$ cat src/rtl/deser_pkg.sv
// deser_pkg: shared widths and output-buffer state type for the 1:8 deserializer.
package deser_pkg;
  localparam int WORD_W = 8;
  localparam int CNT_W  = 4;
  typedef enum logic {OUT_EMPTY, OUT_FULL} out_state_e;
endpackage

$ cat src/rtl/deser_out_buf.sv
// deser_out_buf: output word register, par_valid FSM and parity_err register.
// Parity register exists only when DESER_PARITY_EN is defined.
module deser_out_buf
  import deser_pkg::*;
(
  input  logic              clk,
  input  logic              rst_n,
  input  logic              load_i,
  input  logic [0:WORD_W-1] data_i,
  input  logic              par_ready_i,
  output logic [0:WORD_W-1] par_out_o,
  output logic              par_valid_o,
  output logic              full_o
`ifdef DESER_PARITY_EN
  ,
  input  logic              perr_i,
  output logic              parity_err_o
`endif
);
  out_state_e        state_q, state_d;
  logic [0:WORD_W-1] data_q;
`ifdef DESER_PARITY_EN
  logic perr_q;
  assign parity_err_o = perr_q;
`endif
  always_comb begin
    state_d = load_i ? OUT_FULL : (state_q == OUT_FULL && par_ready_i) ? OUT_EMPTY : state_q;
  end
  always_ff @(posedge clk or negedge rst_n) begin
    if (!rst_n) begin
      state_q <= OUT_EMPTY;
      data_q  <= '0;
`ifdef DESER_PARITY_EN
      perr_q  <= 1'b0;
`endif
    end else begin
      state_q <= state_d;
      if (load_i) data_q <= data_i;
`ifdef DESER_PARITY_EN
      if (load_i) perr_q <= perr_i;
`endif
    end
  end
  assign full_o      = state_q == OUT_FULL;
  assign par_valid_o = full_o;
  assign par_out_o   = data_q;
endmodule

$ cat src/rtl/deser_1to8.sv
// deser_1to8: serial-to-parallel deserializer with a one-word output buffer.
// Define DESER_PARITY_EN for 9-bit words (8 data + even parity) and a parity_err output.
module deser_1to8
  import deser_pkg::*;
#(
  parameter bit MSB_FIRST = 1'b1
) (
  input  logic              clk,
  input  logic              rst_n,
  input  logic              ser_in,
  input  logic              ser_valid,
  output logic              ser_ready,
  input  logic              clear,
  output logic [0:WORD_W-1] par_out,
  output logic              par_valid,
  input  logic              par_ready,
  output logic [CNT_W-1:0]  bit_cnt
`ifdef DESER_PARITY_EN
  ,
  output logic              parity_err
`endif
);
`ifdef DESER_PARITY_EN
  localparam logic [CNT_W-1:0] LAST = CNT_W'(WORD_W);
`else
  localparam logic [CNT_W-1:0] LAST = CNT_W'(WORD_W - 1);
`endif
  logic [CNT_W-1:0]  cnt_q, cnt_d;
  logic [0:WORD_W-1] asm_q, asm_d, asm_w;
  logic [2:0]        pos;
  logic              full, accept, done;
  assign ser_ready = !(cnt_q == LAST && full && !par_ready);
  assign accept    = ser_valid && ser_ready && !clear;
  assign done      = accept && cnt_q == LAST;
  assign pos       = MSB_FIRST ? cnt_q[2:0] : 3'd7 - cnt_q[2:0];
  // asm_w is the word including this cycle's bit, so the final bit reaches par_out on the same edge
  always_comb begin
    asm_w = asm_q;
    if (accept && cnt_q < CNT_W'(WORD_W)) asm_w[pos] = ser_in;
    asm_d = (clear || done) ? '0 : asm_w;
    cnt_d = (clear || done) ? '0 : accept ? cnt_q + 1'b1 : cnt_q;
  end
  always_ff @(posedge clk or negedge rst_n) begin
    if (!rst_n) begin
      cnt_q <= '0;
      asm_q <= '0;
    end else begin
      cnt_q <= cnt_d;
      asm_q <= asm_d;
    end
  end
  assign bit_cnt = cnt_q;
  deser_out_buf u_out_buf (
    .clk         (clk),
    .rst_n       (rst_n),
    .load_i      (done),
    .data_i      (asm_w),
    .par_ready_i (par_ready),
    .par_out_o   (par_out),
    .par_valid_o (par_valid),
    .full_o      (full)
`ifdef DESER_PARITY_EN
    ,
    .perr_i       (^asm_q ^ ser_in),
    .parity_err_o (parity_err)
`endif
  );
endmodule

$ cat config.mk
export PLATFORM = asap7
export DESIGN_NAME = deser_1to8
export DESIGN_NICKNAME = d
export VERILOG_FILES = /design/src/rtl/deser_pkg.sv /design/src/rtl/deser_out_buf.sv /design/src/rtl/deser_1to8.sv
export SDC_FILE = /design/constraint.sdc
export NUM_CORES = 1
export LEC_CHECK = 0
export ABC_AREA = 1
export BUFFER_PORTS_ARGS = -buffer_cell BUFx2_ASAP7_75t_R
export CAP_MARGIN = 15
export CORE_ASPECT_RATIO = 1.2
export CORE_MARGIN = 1
export CORE_UTILIZATION = 55
export CORNER = WC
export CTS_BUF_LIST = BUFx8_ASAP7_75t_R
export DETAILED_ROUTE_END_ITERATION = 8
export PLACE_DENSITY_LB_ADDON = 0.1
export RECOVER_POWER = 25
export SLEW_MARGIN = 40
export SYNTH_ARGS = -nofsm -noshare
export SYNTH_HDL_FRONTEND = slang
export SYNTH_HIERARCHICAL = 1
export SYNTH_MINIMUM_KEEP_SIZE = 0
export SYNTH_SLANG_ARGS = --single-unit
$ cat constraint.sdc
# times in ps, capacitances in fF
create_clock -name clk -period 825 [get_ports clk]
set_input_delay 41.25 -clock clk [delete_from_list [all_inputs] [get_ports clk]]
set_output_delay 41.25 -clock clk [all_outputs]
set_load 3 [all_outputs]
$ cat asap7_excerpts/config.mk
# From asap7/config.mk (excerpt)
# The design's config.mk overrides what is set with ?=.
export DONT_USE_CELLS          = *x1p*_ASAP7* *xp*_ASAP7*
export DONT_USE_CELLS          += SDF* ICG*
export MIN_ROUTING_LAYER       ?= M2
export MIN_CLK_ROUTING_LAYER   ?= M4
export MAX_ROUTING_LAYER       ?= M7
$ cat asap7_excerpts/tech.lef
# From asap7/lef/asap7_tech_1x_201209.lef (excerpt)
LAYER M2
  TYPE ROUTING ;
  DIRECTION HORIZONTAL ;
  WIDTH 0.018 ;
  PITCH 0.045 0.036 ;
END M2
LAYER M3
  TYPE ROUTING ;
  DIRECTION VERTICAL ;
  PITCH 0.036 ;
  WIDTH 0.018 ;
END M3
LAYER M4
  TYPE ROUTING ;
  DIRECTION HORIZONTAL ;
  PITCH 0.048 ;
  WIDTH 0.024 ;
END M4
LAYER M5
  TYPE ROUTING ;
  DIRECTION VERTICAL ;
  PITCH 0.048 ;
  WIDTH 0.024 ;
END M5
LAYER M6
  TYPE ROUTING ;
  DIRECTION HORIZONTAL ;
  PITCH 0.064 ;
  WIDTH 0.032 ;
END M6
LAYER M7
  TYPE ROUTING ;
  DIRECTION VERTICAL ;
  PITCH 0.064 ;
  WIDTH 0.032 ;
  TYPE ROUTING ;
  DIRECTION VERTICAL ;
END M7
# From asap7/lef/asap7sc7p5t_28_R_1x_220121a.lef (excerpt)
SITE asap7sc7p5t
  CLASS CORE ;
  SIZE 0.054 BY 0.270 ;
END asap7sc7p5t
$ cat asap7_excerpts/setRC.tcl
# From asap7/setRC.tcl (excerpt)
# Resistance in kohm and capacitance in fF, per um of wire. Final timing uses extracted values instead.
set_layer_rc -layer M2 -resistance 4.62311E-02 -capacitance 1.84542E-01
set_layer_rc -layer M3 -resistance 3.63251E-02 -capacitance 1.53955E-01
set_layer_rc -layer M4 -resistance 2.03083E-02 -capacitance 1.89434E-01
set_layer_rc -layer M5 -resistance 1.93005E-02 -capacitance 1.71593E-01
set_layer_rc -layer M6 -resistance 1.18619E-02 -capacitance 1.76146E-01
set_layer_rc -layer M7 -resistance 1.25311E-02 -capacitance 1.47030E-01
set_wire_rc -signal -resistance 3.23151E-02 -capacitance 1.73323E-01
set_wire_rc -clock -resistance 5.13971E-02 -capacitance 1.44549E-01
$ cat asap7_excerpts/cells.lib
/* Parts of the Liberty data used for synthesis and timing (excerpt, values as in the source).
   Cells: for some kinds of gate, the type with the most total area after synthesis of run 1. Some
   cells of the worst setup path after layout of run 1 are included. Delay tables are given for some
   arcs of that path. The other tables are samples, cut to their first index points. All files have
   the units and conditions of the first. Other cells, attributes and tables are omitted. */
/* asap7/lib/NLDM/asap7sc7p5t_INVBUF_RVT_SS_nldm_220122.lib.gz */
library (asap7sc7p5t_INVBUF_RVT_SS_nldm_211120) {
  delay_model : table_lookup;
  capacitive_load_unit (1,ff);
  leakage_power_unit : "1pW";
  time_unit : "1ps";
  voltage_unit : "1V";
  input_threshold_pct_fall : 50;
  input_threshold_pct_rise : 50;
  nom_temperature : 100;
  nom_voltage : 0.63;
  output_threshold_pct_fall : 50;
  output_threshold_pct_rise : 50;
  slew_lower_threshold_pct_fall : 10;
  slew_lower_threshold_pct_rise : 10;
  slew_upper_threshold_pct_fall : 90;
  slew_upper_threshold_pct_rise : 90;
  operating_conditions (PVT_0P63V_100C) {
    process : 1;
    temperature : 100;
    voltage : 0.63;
  }
  cell (INVx1_ASAP7_75t_R) {
    area : 0.04374;
    leakage_power () {
      value : 707.158;
    }
    pin (Y) {
      direction : output;
      function : "!A";
      max_capacitance : 46.08;
    }
    pin (A) {
      direction : input;
      capacitance : 0.578766;
    }
  }
}
/* asap7/lib/NLDM/asap7sc7p5t_OA_RVT_SS_nldm_211120.lib.gz */
library (asap7sc7p5t_OA_RVT_SS_nldm_211120) {
  lu_table_template (delay_template_7x7_x1) {
    variable_1 : input_net_transition;
    variable_2 : total_output_net_capacitance;
  }
  cell (OAI21x1_ASAP7_75t_R) {
    area : 0.11664;
    leakage_power () {
      value : 1909.21;
    }
    pin (Y) {
      direction : output;
      function : "(!A1 * !A2) + (!B)";
      max_capacitance : 46.08;
      timing () {
        related_pin : "A2";
        timing_sense : negative_unate;
        timing_type : combinational;
        cell_rise (delay_template_7x7_x1) {
          index_1 ("5, 10, 20, 40, 80, 160, 320");
          index_2 ("0.72, 1.44, 2.88, 5.76, 11.52, 23.04, 46.08");
          values ( \
            "15.0176, 19.6374, 28.8024, 47.0691, 83.5024, 156.346, 302.021", \
            "16.3733, 20.9956, 30.1969, 48.4706, 84.9119, 157.78, 303.42", \
            "18.913, 23.5581, 32.7193, 51.0865, 87.5827, 160.341, 305.983", \
            "23.016, 28.2691, 37.8724, 56.1437, 92.663, 165.4, 311.097", \
            "28.5238, 35.1494, 46.5346, 66.335, 102.907, 175.657, 321.127", \
            "35.9965, 44.2445, 58.6975, 82.664, 122.738, 195.824, 341.827", \
            "45.8572, 56.72, 75.1071, 105.351, 154.094, 237.068, 381.341" \
          );
        }
      }
    }
    pin (A1) {
      direction : input;
      capacitance : 1.02824;
    }
    pin (A2) {
      direction : input;
      capacitance : 0.874367;
    }
    pin (B) {
      direction : input;
      capacitance : 1.16756;
    }
  }
}
/* asap7/lib/NLDM/asap7sc7p5t_SEQ_RVT_SS_nldm_220123.lib */
library (asap7sc7p5t_SEQ_RVT_SS_nldm_220123) {
  power_lut_template (passive_power_template_7x1) {
    variable_1 : input_transition_time;
  }
  cell (DFFASRHQNx1_ASAP7_75t_R) {
    area : 0.37908;
    leakage_power () {
      value : 4004.39;
    }
    pin (QN) {
      direction : output;
      function : "IQN";
      max_capacitance : 46.08;
    }
    pin (CLK) {
      direction : input;
      capacitance : 0.433982;
      internal_power () {
        when : "(!D * !RESETN * !SETN * !QN)";
        rise_power (passive_power_template_7x1) {
          index_1 ("5, 10, 20");
          values ( \
            "0.212268, 0.210696, 0.208206" \
          );
        }
      }
    }
    pin (D) {
      direction : input;
      capacitance : 0.527811;
    }
    pin (RESETN) {
      direction : input;
      capacitance : 0.704025;
    }
    pin (SETN) {
      direction : input;
      capacitance : 1.02641;
    }
    ff (IQN,IQNN) {
      clear : "!SETN";
      clocked_on : "CLK";
      next_state : "!D";
      preset : "!RESETN";
    }
  }
}
/* asap7/lib/NLDM/asap7sc7p5t_SIMPLE_RVT_SS_nldm_211120.lib.gz */
library (asap7sc7p5t_SIMPLE_RVT_SS_nldm_211120) {
  lu_table_template (delay_template_7x7_x1) {
    variable_1 : input_net_transition;
    variable_2 : total_output_net_capacitance;
  }
  power_lut_template (power_template_7x7_x1) {
    variable_1 : input_transition_time;
    variable_2 : total_output_net_capacitance;
  }
  cell (NAND2x1_ASAP7_75t_R) {
    area : 0.08748;
    leakage_power () {
      value : 1019.9;
    }
    pin (Y) {
      direction : output;
      function : "(!A) + (!B)";
      max_capacitance : 46.08;
      internal_power () {
        related_pin : "B";
        rise_power (power_template_7x7_x1) {
          index_1 ("5, 10");
          index_2 ("0.72, 1.44, 2.88");
          values ( \
            "0.154834, 0.159677, 0.1632", \
            "0.148475, 0.154539, 0.158739" \
          );
        }
      }
    }
    pin (A) {
      direction : input;
      capacitance : 0.924899;
    }
    pin (B) {
      direction : input;
      capacitance : 0.924444;
    }
  }
  cell (NAND2x2_ASAP7_75t_R) {
    area : 0.1458;
    pin (Y) {
      direction : output;
      function : "(!A) + (!B)";
      max_capacitance : 92.16;
      timing () {
        related_pin : "A";
        timing_sense : negative_unate;
        timing_type : combinational;
        cell_rise (delay_template_7x7_x1) {
          index_1 ("5, 10, 20, 40, 80, 160, 320");
          index_2 ("1.44, 2.88, 5.76, 11.52, 23.04, 46.08, 92.16");
          values ( \
            "14.9788, 19.7408, 29.1277, 47.7103, 84.7072, 158.603, 306.278", \
            "16.5753, 21.4107, 30.8339, 49.3791, 86.3602, 160.253, 307.951", \
            "20.1572, 24.9434, 34.3372, 53.0471, 89.985, 163.855, 311.448", \
            "26.9107, 32.4294, 42.0363, 60.6491, 97.5008, 171.612, 319.225", \
            "36.1558, 43.7543, 56.1302, 75.4847, 112.696, 186.399, 333.479", \
            "49.1824, 59.5327, 76.3554, 102.763, 143.117, 216.346, 364.073", \
            "67.3829, 81.1114, 104.489, 140.432, 195.75, 278.498, 424.51" \
          );
        }
      }
    }
    pin (A) {
      direction : input;
      capacitance : 1.79122;
    }
    pin (B) {
      direction : input;
      capacitance : 1.91095;
    }
  }
}
# Cells and area after synthesis of run 1, for the excerpt's cell types
[synth_cells_by_type] lib_cell="DFFASRHQNx1" count=21 area_um2=7.961
[synth_cells_by_type] lib_cell="NAND2x1" count=41 area_um2=3.587
[synth_cells_by_type] lib_cell="OAI21x1" count=26 area_um2=3.033
[synth_cells_by_type] lib_cell="INVx1" count=26 area_um2=1.137
[synth_cells_by_type] lib_cell="NAND2x2" count=2 area_um2=0.292
[synth_cells_by_type] lib_cell="types not in the excerpt (20)" count=45 area_um2=5.176
[synth_cells_by_type] lib_cell="all cells" count=161 area_um2=21.185

# Worst setup path after layout of run 1, arc by arc
# Loads are pin plus wire capacitance. Wire resistance can move a delay away from a plain table lookup.
[layout_path_start] path_kind="reg2reg" launch_clock_arrival_ps=62.8
[layout_path_arcs] lib_cell="DFFASRHQNx1" arc="CLK->QN" edge_in_out="rise->fall" input_wire_delay_ps=0.0 input_transition_ps=23.1 output_load_fF=6.77 arc_delay_ps=136.4 t_out_ps=199.2
[layout_path_arcs] lib_cell="NOR2x2" arc="B->Y" edge_in_out="fall->rise" input_wire_delay_ps=0.8 input_transition_ps=99.3 output_load_fF=5.21 arc_delay_ps=47.8 t_out_ps=247.8
[layout_path_arcs] lib_cell="NAND2x2" arc="A->Y" edge_in_out="rise->fall" input_wire_delay_ps=0.6 input_transition_ps=65.1 output_load_fF=3.79 arc_delay_ps=28.6 t_out_ps=277.0
[layout_path_arcs] lib_cell="OAI21x1" arc="A2->Y" edge_in_out="fall->rise" input_wire_delay_ps=0.2 input_transition_ps=31.9 output_load_fF=11.15 arc_delay_ps=87.4 t_out_ps=364.6
[layout_path_arcs] lib_cell="NOR2x2" arc="B->Y" edge_in_out="rise->fall" input_wire_delay_ps=2.0 input_transition_ps=175.3 output_load_fF=7.20 arc_delay_ps=72.5 t_out_ps=439.0
[layout_path_arcs] lib_cell="NAND2x1" arc="B->Y" edge_in_out="fall->rise" input_wire_delay_ps=0.2 input_transition_ps=78.8 output_load_fF=2.01 arc_delay_ps=44.1 t_out_ps=483.3
[layout_path_arcs] lib_cell="NAND2x1" arc="B->Y" edge_in_out="rise->fall" input_wire_delay_ps=0.2 input_transition_ps=51.5 output_load_fF=1.84 arc_delay_ps=27.0 t_out_ps=510.5
[layout_path_arcs] lib_cell="NAND2x2" arc="A->Y" edge_in_out="fall->rise" input_wire_delay_ps=0.2 input_transition_ps=31.3 output_load_fF=1.32 arc_delay_ps=23.5 t_out_ps=534.2
[layout_path_arcs] lib_cell="OAI21x1" arc="B->Y" edge_in_out="rise->fall" input_wire_delay_ps=0.2 input_transition_ps=23.9 output_load_fF=0.64 arc_delay_ps=16.8 t_out_ps=551.2
[layout_capture] arrival_time_ps=551.2 t_required_ps=883.2 setup_slack_ps=332.0

==> impl_metrics.ini, run 1 <==
[hold_path]
worstHoldStart = par_ready
holdPathStages = 3
min_path_type = input pin to register
hold_end = u_out_buf/full_o$_DFFE_PN0P_

[place]
place_congestion = 0.498
numPlacedInstances = 239
numPortBuffers = 19
placed_area_um2 = 23.6
hpwl_um = 274

[setup_path]
critical_path_class = register to register
worstPathRequired_ps = 883
cp_max_fo = 10
crit_arrival_ps = 551
ff2ff_path_depth = 8
startpoint_type = register
r2r_end = u_out_buf/par_out_o[3]$_DFFE_PN0P_
regToRegStartpoint = bit_cnt[0]$_DFFE_PN0P_
reg2reg_slack_ps = 332
critPathCaptureType = register

[routing]
wl_m3_um = 194
vias_per_cell = 5.37
drt-pass1-iter-count = 2
drtIter0Drc = 22
totalWireLength_um = 337
drtAntennaViolNets = 0
m4_length_um = 17
drc = 0
vias = 1338
wl_per_cell_um = 1.35
drt-m2-wl_um = 112

[timing]
fin_skew_ps = 2.42
slew_violations = 0
hold_viol_final = 0
maxClockFrequency_mhz = 2030
rsz0062_at_grt = no
relSlewSlack_pct = 45.2
worst_pin_slew_ps = 175
timing.final.crit_share_pct = 59.8
setup_violations = 0
setup-tns-final_ps = 0
min_period_ps = 493

[outcome]
status = completed

[synthesis]
ys_async_sr_fraction_pct = 100
netlist.area_leader.share_pct = 37.6
synth.area.top_cells = DFFASRHQNx1 (38%), NAND2x1 (17%), OAI21x1 (14%)
yosysTopAreaCell = DFFASRHQNx1
ys.warnings.count = 33
seq_area_frac_synth_pct = 37.6
synth_area_um2 = 21.2
synth_seq_cells = 21
synth_ff_type = DFFASRHQNx1
synth_cell_type_count = 25
avgSynthCellArea_um2 = 0.132
synthCells = 161

[clocking]
worstSkewPairLatency_ps = 64
cts.sinks = 21
clk_pin_slew_worst_paths_ps = 23
clk_path_buf_depth = 2
cts_buffers = 3
cts_setup_buffers = 0
cts_tree = built
cts_root_buf = BUFx8
cts_max_level = 1

[grt]
grt_max_degree = 22
overflow = 0
grt_pass1_wl_um = 600
grt_usage_pct = 6.73
grt_pass1_vias = 1414

[power]
power.density_nw_per_um2 = 3100
ir_drop_mv = 1.50
pwr-share-comb_pct = 39.8
p_int_mw = 0.0450
seqPwrFrac_pct = 37.2
swShare_pct = 41.2
power_frac_clock_pct = 23.0
total_power_mw = 0.0769
switching_power_mw = 0.0317
power_leakage_nw = 246

[die]
dieArea_um2 = 67.4
die_x_um = 7.67
core_area_um2 = 36.4
start_util_pct = 58.2
rows = 24
ios = 20
die_height_um = 8.80

[finish]
multi_input_area_um2 = 10.5
layout.nets = 208
stdcell_count = 249
register_area_um2 = 7.96
final_area_um2 = 24.8
area_delta_synth_final_pct = 17.2
fin_util_pct = 68.2
drive_above_1_share_pct = 21.4
antennaDiodeCount = 0
n_fill_cell = 208

[flow_run]
cap_violations = 0
==> power groups by stage <==
stage / Clock (mW) / Combinational, mW / Sequential [mW]
2_1_floorplan: 0 / 0.0273 / 0.0269
3_3_place_gp: 0 / 0.0302 / 0.0288
3_5_place_dp: 0 / 0.0305 / 0.0290
4_1_cts: 0.0178 / 0.0307 / 0.0286
5_1_grt: 0.0184 / 0.0324 / 0.0289
6_report: 0.0177 / 0.0306 / 0.0286
==> area by class of cell <==
class                      count  area share, %
clock buffer                   3           2.11
sequential                    21           32.1
timing repair buffer          25           8.04
inverter                      31           5.87
clock inverter                 1          0.235
tie                           21           3.70
multi-input combinational     99           42.3
tap                           48           5.64
==> worst max path at each step <==
stage               depth (start not counted)  slack (ps)                                  to              startpoint
floorplan                                   9         421  u_out_buf/par_out_o[3]$_DFFE_PN0P_  bit_cnt[1]$_DFFE_PN0P_
global placement                            9         270  u_out_buf/par_out_o[3]$_DFFE_PN0P_  bit_cnt[3]$_DFFE_PN0P_
detailed placement                          9         258  u_out_buf/par_out_o[3]$_DFFE_PN0P_  bit_cnt[3]$_DFFE_PN0P_
CTS                                         9         260  u_out_buf/par_out_o[3]$_DFFE_PN0P_  bit_cnt[3]$_DFFE_PN0P_
global route                                8         308  u_out_buf/par_out_o[3]$_DFFE_PN0P_  bit_cnt[0]$_DFFE_PN0P_
finish                                      8         332  u_out_buf/par_out_o[3]$_DFFE_PN0P_  bit_cnt[0]$_DFFE_PN0P_
==> cell families (layout without fill, tap and decap cells) <==
logic type | after synthesis | in the layout | synth area share [%]
and+or+nand+nor | 61 | 61 | 28.6
buffers and inverters | 39 | 60 | 12.4
AOI/OAI and AO/OA | 38 | 38 | 21.0
DFF | 21 | 21 | 37.6
other | 2 | 21 | 0.413
==> registers in the layout, summed over array words and instances, names as in the netlist <==
name and count:
asm_q 8, u_out_buf/par_out_o 8, bit_cnt 4, u_out_buf/full_o 1
==> metal layers <==
layer | part of all wire [%] | vias to the layer above | GRT usage [%]
M2 | 33 | 737 | 13.6
M4 | 5.0 | 16 | 1.42
M1 | - | 544 | -
M5 | 3.3 | 0 | 2.29
M7 | 0 | - | 0
M3 | 58 | 41 | 15.0
M6 | 0 | 0 | 0
==> Yosys cell counts, types with 2 or more instances <==
library cell	n
NAND2x1	41
INVx1	26
OAI21x1	26
DFFASRHQNx1	21
NOR2x1	9
AOI21x1	8
INVx2	4
NAND3x1	3
BUFx12f	2
BUFx2	2
BUFx6f	2
NAND2x2	2
NOR2x2	2
TIEHIx1	2
==> cells in the final DEF, fill, tap and decap left out, types with 2 or more instances in the layout <==
cell         synthesis  layout
BUFx8                0       3
NOR2x1               9       9
AOI21x1              8       8
BUFx2                2      21
NAND2x1             41      41
OAI21x1             26      26
NOR2x2               2       2
BUFx3                1       2
NAND2x2              2       2
BUFx6f               2       2
DFFASRHQNx1         21      21
INVx2                4       5
NAND3x1              3       3
TIEHIx1              2      21
INVx1               26      26
==> through the flow <==
step | hold slack, ps | worst slack, ps
6_report | 12.7 | 332
5_1_grt | 13.3 | 308
4_1_cts | 13.5 | 260
3_5_place_dp | 61.9 | 258
3_3_place_gp | 60.5 | 270
2_1_floorplan | 13.0 | 421
==> critical path, cell delays in order, from the launching register on <==
cell	delay (ps)
DFFASRHQNx1	136
NOR2x2	48
NAND2x2	29
OAI21x1	87
NOR2x2	73
NAND2x1	44
NAND2x1	27
NAND2x2	23
OAI21x1	17
==> timing repair <==
| action | 4_1_cts | 5_1_grt |
|---|---|---|
| hold buffers | 2 | 0 |
| hold endpoints to repair | 8 | 0 |
| resized for setup | 0 | 0 |
Power figures use the tool's default switching activity.
==> run 2: changes to the inputs <==
--- a/config.mk
+++ b/config.mk
@@ -10,7 +10,7 @@
 export CAP_MARGIN = 15
 export CORE_ASPECT_RATIO = 1.2
 export CORE_MARGIN = 1
-export CORE_UTILIZATION = 55
+export CORE_UTILIZATION = 54
 export CORNER = WC
 export CTS_BUF_LIST = BUFx8_ASAP7_75t_R
 export DETAILED_ROUTE_END_ITERATION = 8
==> constraint.sdc (replaced) <==
# times in ps, capacitances in fF
create_clock -name clk -period 413 [get_ports clk]
set_input_delay 20.65 -clock clk [delete_from_list [all_inputs] [get_ports clk]]
set_output_delay 20.65 -clock clk [all_outputs]
set_load 3 [all_outputs]
==> run 2 against run 1 <==
Against the previous run: the run now ends with negative hold slack unresolved; worst hold slack got worse by 13 ps; first-iteration DRC count down 95%; utilization down 1.7 points; worst setup slack worse by 310 ps; clock-buffer cell count is the same; cell area increased by 2.5%; critical path depth decreased by 2; critical endpoint is now ser_ready; largest power group unchanged.
==> impl_metrics.ini, run 2 (synthesis gave the netlist of run 1 again) <==
[outcome]
status = finished, violations left
violations = negative hold slack

[die]
die_height_um = 8.86
die_x_um = 7.72
dieArea_um2 = 68.4
core_area_um2 = 38.3
start_util_pct = 55.4
rows = 25
ios = 20

[finish]
antennaDiodeCount = 0
drive_above_1_share_pct = 24.8
layout_commonest_cell = NAND2x1
layout_common_cells = NAND2x1 (41), BUFx2 (32), INVx1 (26), OAI21x1 (26)
fin_util_pct = 66.5
area_delta_synth_final_pct = 20.2
layout.nets = 217
n_fill_cell = 209

[setup_path]
worstPathRequired_ps = 392
startpoint_type = register
critPathCaptureType = output port
cp_slowest_cell = DFFASRHQNx1
critical_path_class = register to output port
cp_num_buf_inv = 4
cpMostUsedCell = BUFx2
cp_max_fo = 7
max_stage_delay_ps = 100
cp_top_family = buffers and inverters
crit_arrival_ps = 371
crit_chain = BUFx2, INVx2, NAND2x1, NOR3x1, INVx1, BUFx2

[routing]
totalWireLength_um = 341
vias_per_cell = 5.38
vias = 1398
wl_per_cell_um = 1.31
drtIter0Drc = 1
drc = 0
drtAntennaViolNets = 0
drt-pass1-iter-count = 2

[power]
switching_power_mw = 0.0638
swShare_pct = 40.5
pwr-share-comb_pct = 43.8
power.density_nw_per_um2 = 6190
power_frac_clock_pct = 22.5
ir_drop_mv = 3.12
seqPwrFrac_pct = 33.6
power_leakage_nw = 250
p_int_mw = 0.0935

[timing]
whs_ps = -0.00760
setup_violations = 0
relSlewSlack_pct = 54.8
setup-tns-final_ps = 0
min_period_ps = 392
maxClockFrequency_mhz = 2550
fin_skew_ps = 2.12
worst_pin_slew_ps = 145
timing.final.crit_share_pct = 94.9
rsz0062_at_grt = no
slew_violations = 0
hold_viol_final = 1

[clocking]
cts_buffers = 3
cts_resized = 0
cts.sinks = 21
clk_path_buf_depth = 2
cts_tree = built
clk_pin_slew_worst_paths_ps = 24
worstSkewPairLatency_ps = 64
cts_root_buf = BUFx8
cts_max_level = 1

[grt]
overflow = 0
grt_usage_pct = 6.64
grt_pass1_vias = 1420
grt_max_degree = 22
grt_pass1_wl_um = 580

[place]
numPortBuffers = 19
hpwl_um = 275
place_congestion = 0.498

[flow_run]
cap_violations = 0

[hold_path]
min_path_type = input pin to asynchronous set/reset pin
-- run 2: layout make-up --
type,count,area (µm²),share of cell area (%)
clock buffer,3,0.525,2.06
multi-input combinational,99,10.5,41.3
inverter,31,1.46,5.73
tie,21,0.919,3.61
tap,50,1.46,5.73
timing repair buffer,34,2.57,10.1
sequential,21,7.96,31.3
clock inverter,1,0.0583,0.229
-- run 2: path summary, 6_finish.rpt --
kind / end / start / slack [ps] / cells after the start
worst max-delay path: ser_ready / bit_cnt[2]$_DFFE_PN0P_ / 21 / 6
worst min-delay path: asm_q[3]$_DFF_PN0_ / rst_n / -0.008 / 2
worst max register to register: u_out_buf/par_out_o[3]$_DFFE_PN0P_ / bit_cnt[0]$_DFFE_PN0P_ / 22 / 9
worst min register to register: u_out_buf/par_out_o[2]$_DFFE_PN0P_ / u_out_buf/par_out_o[2]$_DFFE_PN0P_ / 82 / 1
max in group asynchronous: u_out_buf/par_out_o[4]$_DFFE_PN0P_ / rst_n / 380 / 2
min in group clk: u_out_buf/full_o$_DFFE_PN0P_ / par_ready / 15 / 4
-- run 2: power groups by stage --
stage	Combinational (mW)	Clock [mW]	Sequential (mW)
final	0.0690	0.0355	0.0530
after global routing	0.0728	0.0375	0.0535
after CTS	0.0676	0.0362	0.0537
after detailed placement	0.0671	0	0.0546
after global placement	0.0666	0	0.0543
after floorplan	0.0543	0	0.0538
-- run 2: routing by layer --
metal	routed length (µm)	GRT usage, %	vias to the layer above	part of all wire, %
M7	0	0	-	0
M5	14	2.46	0	4.1
M2	119	13.4	762	35
M1	-	-	562	-
M6	0	0	0	0
M3	182	14.4	56	53
M4	24	1.71	18	7.0
-- run 2: stage by stage --
step,setup slack (ps),cell area [µm²],std cells,hold slack (ps),total power [mW]
after floorplan,9.05,22.0,180,-7.60,0.108
after global placement,14.6,24.6,252,38.6,0.121
after detailed placement,8.15,24.6,252,39.5,0.122
after CTS,7.59,25.4,259,1.38,0.158
after global routing,3.14,25.5,260,3.31,0.164
final,21.2,25.5,260,-0.00760,0.158
-- run 2: timing repair --
| action | in CTS | in global routing |
|---|---|---|
| setup buffers | 0 | 1 |
| hold buffers | 3 | 0 |
| hold endpoints to repair | 22 | 0 |
| setup endpoints to repair | 0 | 2 |
